## src/rtl/mem_stream_loader.sv

```systemverilog
// Streams a little-endian program image (word count, then words) into data memory and holds the CPU
// in reset until the image is written. Define LOADER_CHECKSUM_EN to require a trailing 8-bit sum byte.
module mem_stream_loader #(
    parameter logic [31:0] BASE_ADDR = 32'h0000_0000,
    parameter int unsigned MAX_WORDS = 4096
) (
    input  logic        clock,
    input  logic        reset_n,
    input  logic        io_start,
    input  logic        io_byte_valid,
    input  logic [7:0]  io_byte_data,
    output logic        io_byte_ready,
    output logic [31:0] io_datamem_addr,
    output logic        io_datamem_wen,
    output logic [31:0] io_datamem_wdata,
    output logic        io_cpu_hold,
    output logic        io_busy,
    output logic        io_done,
    output logic        io_error
);

    typedef enum logic [2:0] {
        S_IDLE,
        S_LEN,
        S_DATA,
        S_WRITE,
`ifdef LOADER_CHECKSUM_EN
        S_CSUM,
`endif
        S_DONE,
        S_ERR
    } state_t;

    // State entered once the last word (or an empty header) has been consumed.
`ifdef LOADER_CHECKSUM_EN
    localparam state_t S_FIN = S_CSUM;
`else
    localparam state_t S_FIN = S_DONE;
`endif

    state_t      state_q, state_d;
    logic [23:0] shift_q, shift_d;
    logic [1:0]  bcnt_q, bcnt_d;
    logic [31:0] nwords_q, nwords_d;
    logic [31:0] idx_q, idx_d;
    logic [31:0] addr_q, addr_d;
    logic [31:0] wdata_q, wdata_d;
    logic        wen_q, wen_d;
    logic        ready_q, ready_d;
    logic        busy_q, busy_d;
    logic        hold_q, hold_d;
    logic        done_q, done_d;
    logic        error_q, error_d;
`ifdef LOADER_CHECKSUM_EN
    logic [7:0]  csum_q, csum_d;
`endif

    logic        fire;
    logic [31:0] word;

    always_comb begin
        state_d  = state_q;
        shift_d  = shift_q;
        bcnt_d   = bcnt_q;
        nwords_d = nwords_q;
        idx_d    = idx_q;
        addr_d   = addr_q;
        wdata_d  = wdata_q;
        wen_d    = 1'b0;
`ifdef LOADER_CHECKSUM_EN
        csum_d   = csum_q;
`endif
        fire = io_byte_valid && ready_q;
        // Bytes arrive LSB first, so each new byte lands in the top lane.
        word = {io_byte_data, shift_q};
        if (fire) begin
            shift_d = word[31:8];
            bcnt_d  = bcnt_q + 2'd1;
`ifdef LOADER_CHECKSUM_EN
            csum_d  = csum_q + io_byte_data;
`endif
        end

        case (state_q)
            S_IDLE, S_DONE, S_ERR: begin
                if (io_start) begin
                    state_d  = S_LEN;
                    bcnt_d   = 2'd0;
                    idx_d    = 32'd0;
                    nwords_d = 32'd0;
                    addr_d   = BASE_ADDR;
`ifdef LOADER_CHECKSUM_EN
                    csum_d   = 8'd0;
`endif
                end
            end
            S_LEN: begin
                if (fire && bcnt_q == 2'd3) begin
                    nwords_d = word;
                    if (word > 32'(MAX_WORDS))
                        state_d = S_ERR;
                    else if (word == 32'd0)
                        state_d = S_FIN;
                    else
                        state_d = S_DATA;
                end
            end
            S_DATA: begin
                if (fire && bcnt_q == 2'd3) begin
                    state_d = S_WRITE;
                    wen_d   = 1'b1;
                    addr_d  = BASE_ADDR + {idx_q[29:0], 2'b00};
                    wdata_d = word;
                end
            end
            S_WRITE: begin
                idx_d   = idx_q + 32'd1;
                state_d = (idx_d == nwords_q) ? S_FIN : S_DATA;
            end
`ifdef LOADER_CHECKSUM_EN
            S_CSUM: begin
                if (fire)
                    state_d = (io_byte_data == csum_q) ? S_DONE : S_ERR;
            end
`endif
            default: state_d = S_IDLE;
        endcase

        // Status outputs are registered as a function of the next state.
        ready_d = (state_d == S_LEN) || (state_d == S_DATA);
`ifdef LOADER_CHECKSUM_EN
        ready_d = ready_d || (state_d == S_CSUM);
`endif
        busy_d  = ready_d || (state_d == S_WRITE);
        hold_d  = (state_d != S_DONE);
        done_d  = (state_d == S_DONE);
        error_d = (state_d == S_ERR);
    end

    always_ff @(posedge clock or negedge reset_n) begin
        if (!reset_n) begin
            state_q  <= S_IDLE;
            shift_q  <= '0;
            bcnt_q   <= '0;
            nwords_q <= '0;
            idx_q    <= '0;
            addr_q   <= BASE_ADDR;
            wdata_q  <= '0;
            wen_q    <= 1'b0;
            ready_q  <= 1'b0;
            busy_q   <= 1'b0;
            hold_q   <= 1'b1;
            done_q   <= 1'b0;
            error_q  <= 1'b0;
`ifdef LOADER_CHECKSUM_EN
            csum_q   <= '0;
`endif
        end else begin
            state_q  <= state_d;
            shift_q  <= shift_d;
            bcnt_q   <= bcnt_d;
            nwords_q <= nwords_d;
            idx_q    <= idx_d;
            addr_q   <= addr_d;
            wdata_q  <= wdata_d;
            wen_q    <= wen_d;
            ready_q  <= ready_d;
            busy_q   <= busy_d;
            hold_q   <= hold_d;
            done_q   <= done_d;
            error_q  <= error_d;
`ifdef LOADER_CHECKSUM_EN
            csum_q   <= csum_d;
`endif
        end
    end

    assign io_byte_ready    = ready_q;
    assign io_datamem_addr  = addr_q;
    assign io_datamem_wen   = wen_q;
    assign io_datamem_wdata = wdata_q;
    assign io_cpu_hold      = hold_q;
    assign io_busy          = busy_q;
    assign io_done          = done_q;
    assign io_error         = error_q;

endmodule

```

## config.mk

```make
export PLATFORM = ihp-sg13g2
export DESIGN_NAME = mem_stream_loader
export DESIGN_NICKNAME = d
export VERILOG_FILES = /design/src/rtl/mem_stream_loader.sv
export SDC_FILE = /design/constraint.sdc
export NUM_CORES = 1
export LEC_CHECK = 0
export ABC_AREA = 0
export BUFFER_PORTS_ARGS = -buffer_cell sg13g2_buf_2
export CAP_MARGIN = 20
export CORE_MARGIN = 20
export CORE_UTILIZATION = 64
export CTS_BUF_LIST = sg13g2_buf_8 sg13g2_buf_16
export DETAILED_ROUTE_END_ITERATION = 12
export PLACE_DENSITY = 0.88
export SLEW_MARGIN = 20
export SYNTH_ARGS = -nofsm -noshare
export SYNTH_HDL_FRONTEND = slang
export SYNTH_SLANG_ARGS = --single-unit
```

## constraint.sdc

```tcl
create_clock -name clock -period 4.7 [get_ports clock]
set_input_delay 0.235 -clock clock [delete_from_list [all_inputs] [get_ports clock]]
set_output_delay 0.235 -clock clock [all_outputs]
set_load 0.03 [all_outputs]
```

==> impl_metrics.py, run 1 <==
metrics = {
    "outcome": {
        "outcome": "finished with violations",
        "violations": "fanout limit",
    },
    "synth": {
        "yosysWarnings": 1,
        "synth_cells": 843,
        "netlist_area_um2": 14700,
        "muxShareOfSynthArea": 0.0814,
        "synth_comb_area_leader": "simple AND/OR/NAND/NOR gates",
        "synth_compound_area_frac": 0.0986,
        "synth_seq_cells": 161,
        "netlist.area_leader.share": 0.536,
        "ys_types": 30,
        "yosys.area_share.simple": 0.166,
        "synth_area_leaders": "dfrbpq_1 54%, mux2_1 8.1%, o21ai_1 7.2%, nand3_1 5.5%, inv_1 3.0%",
        "synth-seq-area-share": 0.536,
        "postSynthAreaPerCell_um2": 17.4,
        "synth_xor_area_frac": 0.0434,
        "synth_top_area_cell": "dfrbpq_1",
    },
    "job": {
        "max-cap-violations": 0,
    },
    "global_routing": {
        "antenna_found_initial": 0,
        "grt_start_max_net_pins": 17,
        "first_global_vias": 6439,
        "grt_pass1_wl_um": 42600,
        "gr-total-overflow": 0,
        "track_usage": 0.101,
    },
    "power": {
        "vdd_drop_max_v": 0.00444,
        "p_leak_nw": 466,
        "finalPower_w": 0.00515,
        "pwr_density_cell_nw_per_um2": 304,
    },
    "detailed_routing": {
        "ant_nets": 0,
        "dr_total_vias": 6438,
        "vias_per_cell": 6.54,
        "drc": 0,
        "wl_per_cell_um": 27.5,
        "dr.first_iter.drc_count": 376,
        "routed_wl_um": 27100,
        "drtPass1Iterations": 7,
    },
    "sta": {
        "clock_skew_ns": 0.00597,
        "max_freq_ghz": 0.434,
        "slew_headroom": 0.793,
        "slew_viol_final": 0,
        "period_needed_ns": 2.31,
        "setup_viol": 0,
        "hold_viol": 0,
        "fin_crit_sh": 0.491,
        "rsz0062_at_grt": "false",
        "finalSetupTns_ns": 0,
        "drv_fanout": 1,
        "holdWs_ns": 0.0668,
        "worst_pin_slew_ns": 0.518,
    },
    "floorplan": {
        "io_pins": 82,
        "tapCellCount": 0,
        "dieHeight_um": 192,
        "fp-row-count": 39,
        "start_util": 0.660,
        "dieArea_um2": 36700,
        "coreArea_um2": 22300,
        "fp.dieW_um": 192,
    },
    "finish": {
        "num_antenna_cells": 0,
        "layout-drive-gt1-share": 0.132,
        "area_growth_pct": 15.0,
        "final_common_cell": "dfrbpq_1",
        "post-route-util": 0.759,
        "register_area_um2": 7890,
        "final_cell_mix": "161 x dfrbpq_1, 116 x o21ai_1, 89 x nand3_1, 84 x buf_1, 82 x inv_1",
        "multiInputGateArea_um2": 5730,
        "fin_nets": 997,
        "fill_cells": 881,
    },
    "cts": {
        "clk_path_buf_depth": 3,
        "htreeDepth": 5,
        "insertion_delay_ns": 0.37,
        "cts-root-buf": "buf_8",
        "ctsResizeCount": 0,
        "clk_pin_slew_worst_paths_ns": 0.03,
        "post-cts-setup-buffer-count": 0,
        "ctsHoldBuffers": 0,
        "cts_sinks": 161,
        "cts_buffers": 49,
        "tritoncts": "done",
    },
    "critical_path": {
        "startpoint_type": "register",
        "cp-startpoint": "idx_q[7]",
        "r2r-start": "idx_q[7]",
        "regToRegEndpoint": "io_cpu_hold",
        "critPathRequiredTime_ns": 4.93,
        "setup.worst_path.end": "io_cpu_hold",
        "cp-end-kind": "register",
        "worst_ep_arrival_time_ns": 2.54,
        "path_class": "register to register",
        "reg2reg_slack_ns": 2.39,
        "crit_path_max_fanout": 7,
        "reg2reg_depth": 8,
    },
    "hold_path": {
        "min_path_type": "input port to register",
    },
    "place": {
        "dp_hpwl_um": 20200,
        "gp_congestion": 0.534,
        "io_buffers": 79,
    },
}
-- flip-flops by register name (all words and copies together), names as in the netlist --
signal,cells
io_error,1
shift_q,24
nwords_q,32
io_busy,1
io_cpu_hold,1
io_datamem_wen,1
io_datamem_addr,30
idx_q,32
bcnt_q,2
io_datamem_wdata,32
io_done,1
state_q,3
io_byte_ready,1
-- report_power, final --
group	switching (W)	internal, W
logic	0.000569	0.000421
clock network	0.000449	0.00101
registers	0.000276	0.00242
-- stage by stage --
step,setup WS [ns],instance area [um^2],std cells
after floorplan,2.93,14700,844
after global placement,2.57,15400,934
after detailed placement,2.48,15400,934
after CTS,2.45,16900,984
after global routing,2.15,16900,984
final,2.39,16900,984
-- how the worst min path moves through the flow --
stage,start,end,slack (ns),depth (start not counted)
after global placement,io_datamem_addr[29],io_datamem_addr[29],0.29,2
after global routing,io_byte_data[2],nwords_q[26],0.05,3
after CTS,io_byte_data[5],nwords_q[29],0.05,3
final,io_byte_data[0],nwords_q[24],0.07,3
after floorplan,nwords_q[26],nwords_q[26],0.28,2
after detailed placement,io_datamem_addr[16],io_datamem_addr[16],0.29,2
-- metal layers --
| metal | global-route usage | vias to the layer above | wire [um] |
|---|---|---|---|
| Metal1 | - | 3295 | - |
| Metal2 | 0.241 | 2908 | 13000 |
| Metal3 | 0.165 | 224 | 12500 |
| Metal4 | 0.00590 | 11 | 1440 |
| Metal5 | 0 | - | 89 |
-- cell type report --
| class | instances | area share |
|---|---|---|
| clock buffers | 49 | 0.0889 |
| flip-flops and latches | 161 | 0.466 |
| multi-input cells | 527 | 0.339 |
| repair buffers | 163 | 0.0784 |
| inverters | 81 | 0.0261 |
| clock inverters | 1 | 0.000322 |
| tie cells | 2 | 0.000858 |
-- cells in the mapped netlist --
| master | count |
|---|---|
| a21o_1 | 8 |
| a21oi_1 | 23 |
| a221oi_1 | 3 |
| a22oi_1 | 4 |
| and2_1 | 9 |
| and3_1 | 6 |
| and4_1 | 7 |
| buf_1 | 54 |
| buf_2 | 10 |
| buf_4 | 6 |
| buf_8 | 3 |
| dfrbpq_1 | 161 |
| inv_1 | 81 |
| mux2_1 | 66 |
| nand2_1 | 42 |
| nand2b_1 | 9 |
| nand3_1 | 89 |
| nand3b_1 | 3 |
| nand4_1 | 19 |
| nor2_1 | 30 |
| nor2b_1 | 6 |
| nor3_1 | 11 |
| nor4_1 | 18 |
| nor4_2 | 2 |
| o21ai_1 | 116 |
| or2_1 | 7 |
| or4_1 | 5 |
| tielo | 1 |
| xnor2_1 | 28 |
| xor2_1 | 16 |
-- logic make-up (layout without fill, tap and decap cells) --
kind of cell | after synthesis | after routing
DFF | 161 | 161
muxes | 66 | 66
other | 1 | 2
xor gates and xnor gates | 44 | 44
AOI/OAI and AO/OA | 154 | 154
and+or+nand+nor | 263 | 263
buffers and inverters | 154 | 294
-- critical path, cell delays in order (launching register included) --
cell and delay [ns]:
dfrbpq_1 0.26, nand4_1 0.42, or4_1 0.32, nor3_1 0.32, mux2_1 0.24, a221oi_1 0.15, and3_1 0.16, nand4_1 0.16
o21ai_1 0.14
No activity file was read; power rests on OpenSTA's default activity.
==> run 2, diff against run 1 <==
--- a/config.mk
+++ b/config.mk
@@ -9,10 +9,10 @@
 export BUFFER_PORTS_ARGS = -buffer_cell sg13g2_buf_2
 export CAP_MARGIN = 20
 export CORE_MARGIN = 20
-export CORE_UTILIZATION = 64
+export CORE_UTILIZATION = 59
 export CTS_BUF_LIST = sg13g2_buf_8 sg13g2_buf_16
 export DETAILED_ROUTE_END_ITERATION = 12
-export PLACE_DENSITY = 0.88
+export PLACE_DENSITY = 0.82
 export SLEW_MARGIN = 20
 export SYNTH_ARGS = -nofsm -noshare
 export SYNTH_HDL_FRONTEND = slang
==> constraint.sdc (replaced) <==
create_clock -name clock -period 2.3 [get_ports clock]
set_input_delay 0.115 -clock clock [delete_from_list [all_inputs] [get_ports clock]]
set_output_delay 0.115 -clock clock [all_outputs]
set_load 0.03 [all_outputs]
==> run 2 against run 1 <==
Compared with the run above: register-to-register slack worse by 2.2 ns; largest cell class unchanged; clock skew is 0.0012 ns higher; combinational power is 110% higher; non-clock buffer count is 24 higher; sequential power is 100% higher; hold slack better by 0.031 ns; clock power is 100% higher; global-route usage is 0.48 points lower; sequential share of layout area is 0.79 points lower; routed wire length is 3.1% higher; worst setup slack worse by 2.2 ns; largest power group unchanged; the run still ends with fanout limit unresolved.
==> impl_metrics.py, run 2 (synthesis results as in run 1) <==
metrics = {
    "outcome": {
        "outcome": "finished with violations",
        "violations": "fanout limit",
    },
    "place": {
        "placed_area_um2": 15500,
        "dp_hpwl_um": 20500,
        "gp_congestion": 0.536,
        "io_buffers": 79,
    },
    "critical_path": {
        "worst_path_most_repeated_cell": "nand4_1",
        "worst_ep_arrival_time_ns": 2.30,
        "cp-end-kind": "register",
        "slowest_delay_ns": 0.43,
        "slowest_stage": "nor4_1",
        "critPathRequiredTime_ns": 2.53,
        "path_class": "register to register",
        "cp_cell_sequence": "nand4_1 -> nor4_1 -> a21oi_1 -> nor3_1 -> nand4_1 -> nor3_1 -> nand4_1 -> o21ai_1",
        "startpoint_type": "register",
        "path_buf_inv": 0,
        "critPathTopFamily": "simple AND/OR/NAND/NOR gates",
        "crit_path_max_fanout": 7,
    },
    "floorplan": {
        "dieHeight_um": 198,
        "io_pins": 82,
        "fp.dieW_um": 198,
        "coreArea_um2": 24400,
        "start_util": 0.603,
        "dieArea_um2": 39200,
        "tapCellCount": 0,
        "fp-row-count": 41,
    },
    "detailed_routing": {
        "drtPass1Iterations": 4,
        "vias_per_cell": 6.42,
        "dr.first_iter.drc_count": 272,
        "dr_total_vias": 6472,
        "routed_wl_um": 27900,
        "drc": 0,
        "wl_per_cell_um": 27.7,
        "ant_nets": 0,
    },
    "cts": {
        "cts_sinks": 161,
        "cts-root-buf": "buf_8",
        "clk_pin_slew_worst_paths_ns": 0.03,
        "cts_buffers": 49,
        "clk_path_buf_depth": 3,
        "tritoncts": "done",
        "insertion_delay_ns": 0.37,
        "htreeDepth": 5,
    },
    "sta": {
        "fin_crit_sh": 0.900,
        "hold_viol": 0,
        "slew_headroom": 0.827,
        "finalSetupTns_ns": 0,
        "setup_viol": 0,
        "period_needed_ns": 2.07,
        "drv_fanout": 1,
        "holdWs_ns": 0.0979,
        "slew_viol_final": 0,
        "max_freq_ghz": 0.483,
        "worst_pin_slew_ns": 0.434,
        "rsz0062_at_grt": "false",
        "clock_skew_ns": 0.00717,
    },
    "power": {
        "p_leak_nw": 578,
        "finalPower_w": 0.0106,
        "pwr_density_cell_nw_per_um2": 615,
        "vdd_drop_max_v": 0.00615,
    },
    "finish": {
        "fin_nets": 1021,
        "num_antenna_cells": 0,
        "multiInputGateArea_um2": 5750,
        "register_area_um2": 7890,
        "final_common_cell": "dfrbpq_1",
        "area_growth_pct": 17.0,
        "post-route-util": 0.705,
        "final_cell_mix": "161 x dfrbpq_1, 116 x o21ai_1, 97 x buf_1, 89 x nand3_1, 82 x inv_1",
        "final_area_um2": 17200,
        "layout-drive-gt1-share": 0.133,
        "fill_cells": 1071,
    },
    "global_routing": {
        "first_global_vias": 6513,
        "track_usage": 0.0960,
        "gr-total-overflow": 0,
        "antenna_found_initial": 0,
        "grt_pass1_wl_um": 43200,
        "grt_start_max_net_pins": 17,
    },
    "hold_path": {
        "min_path_type": "input port to register",
    },
    "job": {
        "max-cap-violations": 0,
    },
}
[run 2: changes by cell type in the layout (fill, tap and decap cells not counted)]
| cell | previous run | this run |
|---|---|---|
| buf_1 | 84 | 97 |
| dlygate4sd3_1 | 0 | 9 |
| buf_2 | 79 | 80 |
| buf_8 | 33 | 34 |
| nor3_1 | 11 | 10 |
| nor3_2 | 0 | 1 |
| nor4_1 | 18 | 17 |
| nor4_2 | 2 | 3 |
[run 2: area by class of cell]
class | count | share of cell area
inverter | 81 | 0.0256
multi-input combinational | 527 | 0.334
clock inverter | 1 | 0.000316
sequential | 161 | 0.458
timing repair buffer | 187 | 0.0930
clock buffer | 49 | 0.0874
tie | 2 | 0.000844
[run 2: tightest hold or removal path, cell delays in order]
cell	delay, ns
buf_2	0.08
inv_1	0.06
nor3_1	0.08
nor2_1	0.06
[run 2: path summary, 6_finish.rpt]
check	startpoint	end	slack, ns	cells past startpoint
max in group asynchronous	reset_n	io_datamem_addr[14]	1.21	5
worst max-delay path	idx_q[20]	io_done	0.23	8
worst min-delay path	io_start	bcnt_q[0]	0.1	4
worst min register to register	io_datamem_addr[29]	io_datamem_addr[29]	0.29	2
worst max register to register	idx_q[20]	io_done	0.23	8
min in group asynchronous	reset_n	io_datamem_wdata[28]	0.36	2
[run 2: stage by stage]
step | instances | setup WS [ns]
final | 1008 | 0.229
after global routing | 1008 | 0.0214
after CTS | 1006 | 0.200
after detailed placement | 947 | 0.204
after global placement | 947 | 0.336
after floorplan | 844 | 0.531
[run 2: what timing repair did]
action                                  CTS  global route
setup buffers                             0             2
hold buffers                              9             0
gates resized for setup                   0             2
endpoints found under the hold margin    26             0
endpoints found under the setup margin    0             2
[run 2: where the power goes]
group          internal [W]  switching (W)
Combinational      0.000883        0.00118
Clock               0.00206       0.000928
Sequential          0.00495       0.000571
Total               0.00790        0.00268
[run 2: metal layers]
layer   vias to the layer above  routed length (um)  global-route usage
Metal5                        -                   6                   0
Metal4                        2                1120             0.00432
Metal3                      174               13200               0.162
Metal2                     2962               13600               0.225
Metal1                     3334                   -                   -
==> run 3, diff against run 2 <==
--- a/config.mk
+++ b/config.mk
@@ -9,10 +9,10 @@
 export BUFFER_PORTS_ARGS = -buffer_cell sg13g2_buf_2
 export CAP_MARGIN = 20
 export CORE_MARGIN = 20
-export CORE_UTILIZATION = 59
+export CORE_UTILIZATION = 55
 export CTS_BUF_LIST = sg13g2_buf_8 sg13g2_buf_16
 export DETAILED_ROUTE_END_ITERATION = 12
-export PLACE_DENSITY = 0.82
+export PLACE_DENSITY = 0.77
 export SLEW_MARGIN = 20
 export SYNTH_ARGS = -nofsm -noshare
 export SYNTH_HDL_FRONTEND = slang
==> run 3 against run 2 <==
Compared with the run above: the flow still finishes with violations (fanout limit); final cell count is 0.30% lower; sequential power barely moved; register-to-register slack improved by 0.02 ns; sequential share of layout area up 0.11 points; highest routed layer is now Metal4; via count fell by 1.9%; combinational power hardly changed; core utilization shrank 4.3 points; fmax is 0.80% higher; critical endpoint is now io_cpu_hold; worst setup slack improved by 0.016 ns.
==> impl_metrics.py, run 3 (synthesis results as in run 1) <==
metrics = {
    "cts": {
        "cts_sinks": 161,
        "cts_buffers": 49,
        "cts-root-buf": "buf_8",
        "tritoncts": "done",
        "post-cts-setup-buffer-count": 0,
        "clk_path_buf_depth": 3,
        "htreeDepth": 5,
        "insertion_delay_ns": 0.38,
        "clk_pin_slew_worst_paths_ns": 0.02,
    },
    "detailed_routing": {
        "vias_per_cell": 6.31,
        "ant_nets": 0,
        "dr.first_iter.drc_count": 345,
        "dr_total_vias": 6346,
        "drtPass1Iterations": 4,
        "drc": 0,
        "wl_per_cell_um": 27.3,
        "routed_wl_um": 27400,
    },
    "sta": {
        "slew_viol_final": 0,
        "slew_headroom": 0.835,
        "rsz0062_at_grt": "false",
        "clock_skew_ns": 0.0166,
        "max_freq_ghz": 0.487,
        "worst_pin_slew_ns": 0.413,
        "holdWs_ns": 0.0487,
        "finalSetupTns_ns": 0,
        "setup_viol": 0,
        "drv_fanout": 1,
        "period_needed_ns": 2.05,
        "hold_viol": 0,
        "fin_ws_ns": 0.246,
        "fin_crit_sh": 0.893,
    },
    "critical_path": {
        "startpoint_type": "register",
        "slowest_stage": "nand4_1",
        "crit_path_max_fanout": 7,
        "critPathRequiredTime_ns": 2.54,
        "worst_ep_arrival_time_ns": 2.29,
        "cp_cell_sequence": "nand4_1 -> nor4_1 -> nand4_1 -> xnor2_1 -> nand4_1 -> nor3_1 -> nand4_1 -> o21ai_1",
        "worst_path_most_repeated_cell": "nand4_1",
        "path_class": "register to register",
        "slowest_delay_ns": 0.36,
        "cp-end-kind": "register",
    },
    "global_routing": {
        "grt_pass1_wl_um": 42900,
        "gr-total-overflow": 0,
        "track_usage": 0.0887,
        "grt_start_max_net_pins": 17,
        "antenna_found_initial": 0,
        "first_global_vias": 6562,
    },
    "finish": {
        "area_growth_pct": 16.7,
        "num_antenna_cells": 0,
        "final_area_um2": 17200,
        "final_common_cell": "dfrbpq_1",
        "layout-drive-gt1-share": 0.133,
        "fin_nets": 1018,
        "post-route-util": 0.662,
        "final_cell_mix": "161 x dfrbpq_1, 116 x o21ai_1, 93 x buf_1, 89 x nand3_1",
    },
    "place": {
        "io_buffers": 79,
        "placed_area_um2": 15500,
        "dp_hpwl_um": 20600,
        "pre_cts_slack_ns": 0.279,
        "gp_congestion": 0.538,
    },
    "floorplan": {
        "coreArea_um2": 25900,
        "dieHeight_um": 204,
        "tapCellCount": 0,
        "fp.dieW_um": 204,
        "fp-row-count": 42,
        "io_pins": 82,
        "dieArea_um2": 41400,
        "start_util": 0.568,
    },
    "power": {
        "p_leak_nw": 667,
        "vdd_drop_max_v": 0.00966,
        "pwr_density_cell_nw_per_um2": 612,
    },
    "outcome": {
        "violations": "fanout limit",
        "outcome": "finished with violations",
    },
    "hold_path": {
        "min_path_type": "input port to register",
    },
    "job": {
        "max-cap-violations": 0,
    },
}
==> run 3: area by class of cell <==
cell class                 count  area (um^2)
clock buffer                  49         1500
clock inverter                 1         5.44
fill                        1209         8750
inverter                      81          441
multi-input combinational    527         5740
sequential                   161         7890
tie                            2         14.5
timing repair buffer         184         1570
==> run 3: metal layers <==
metal,global-route usage,wire [um],vias up
Metal4,0.00191,820,0
Metal5,0,0,-
Metal3,0.153,13000,128
Metal2,0.206,13500,2889
Metal1,-,-,3329
==> run 3: through the flow <==
stage	instances	total power (W)
after global placement	946	0.00750
after detailed placement	946	0.00755
after CTS	1005	0.0105
after global routing	1005	0.0110
final	1005	0.0105
after floorplan	844	0.00689
==> run 3: final timing paths <==
path / slack (ns) / endpoint / from / depth (start not counted)
max reg2reg: 0.25 / io_cpu_hold / idx_q[20] / 8
min reg2reg: 0.30 / io_datamem_addr[28] / io_datamem_addr[28] / 2
min in group asynchronous: 0.35 / idx_q[29] / reset_n / 2
max in group asynchronous: 1.11 / nwords_q[6] / reset_n / 5
min: 0.05 / shift_q[15] / io_byte_valid / 3
max: 0.25 / io_cpu_hold / idx_q[20] / 8
==> run 3: repair_timing <==
item	4_1_cts	5_1_grt
resized for setup	0	1
hold endpoints to repair	26	0
hold buffers	9	0
endpoints found under the setup margin	0	3
==> run 3: power breakdown <==
| part | switching (W) | total, W | internal [W] |
|---|---|---|---|
| registers | 0.000553 | 0.00551 | 0.00495 |
| logic | 0.00115 | 0.00203 | 0.000877 |
| clock network | 0.000907 | 0.00297 | 0.00206 |
==> run 3: critical path: cells and delay by family (launching register included) <==
kind,cells,cell delay (ns)
compound gates,1,0.13
flops,1,0.25
xor+xnor,1,0.13
simple gates,6,1.41
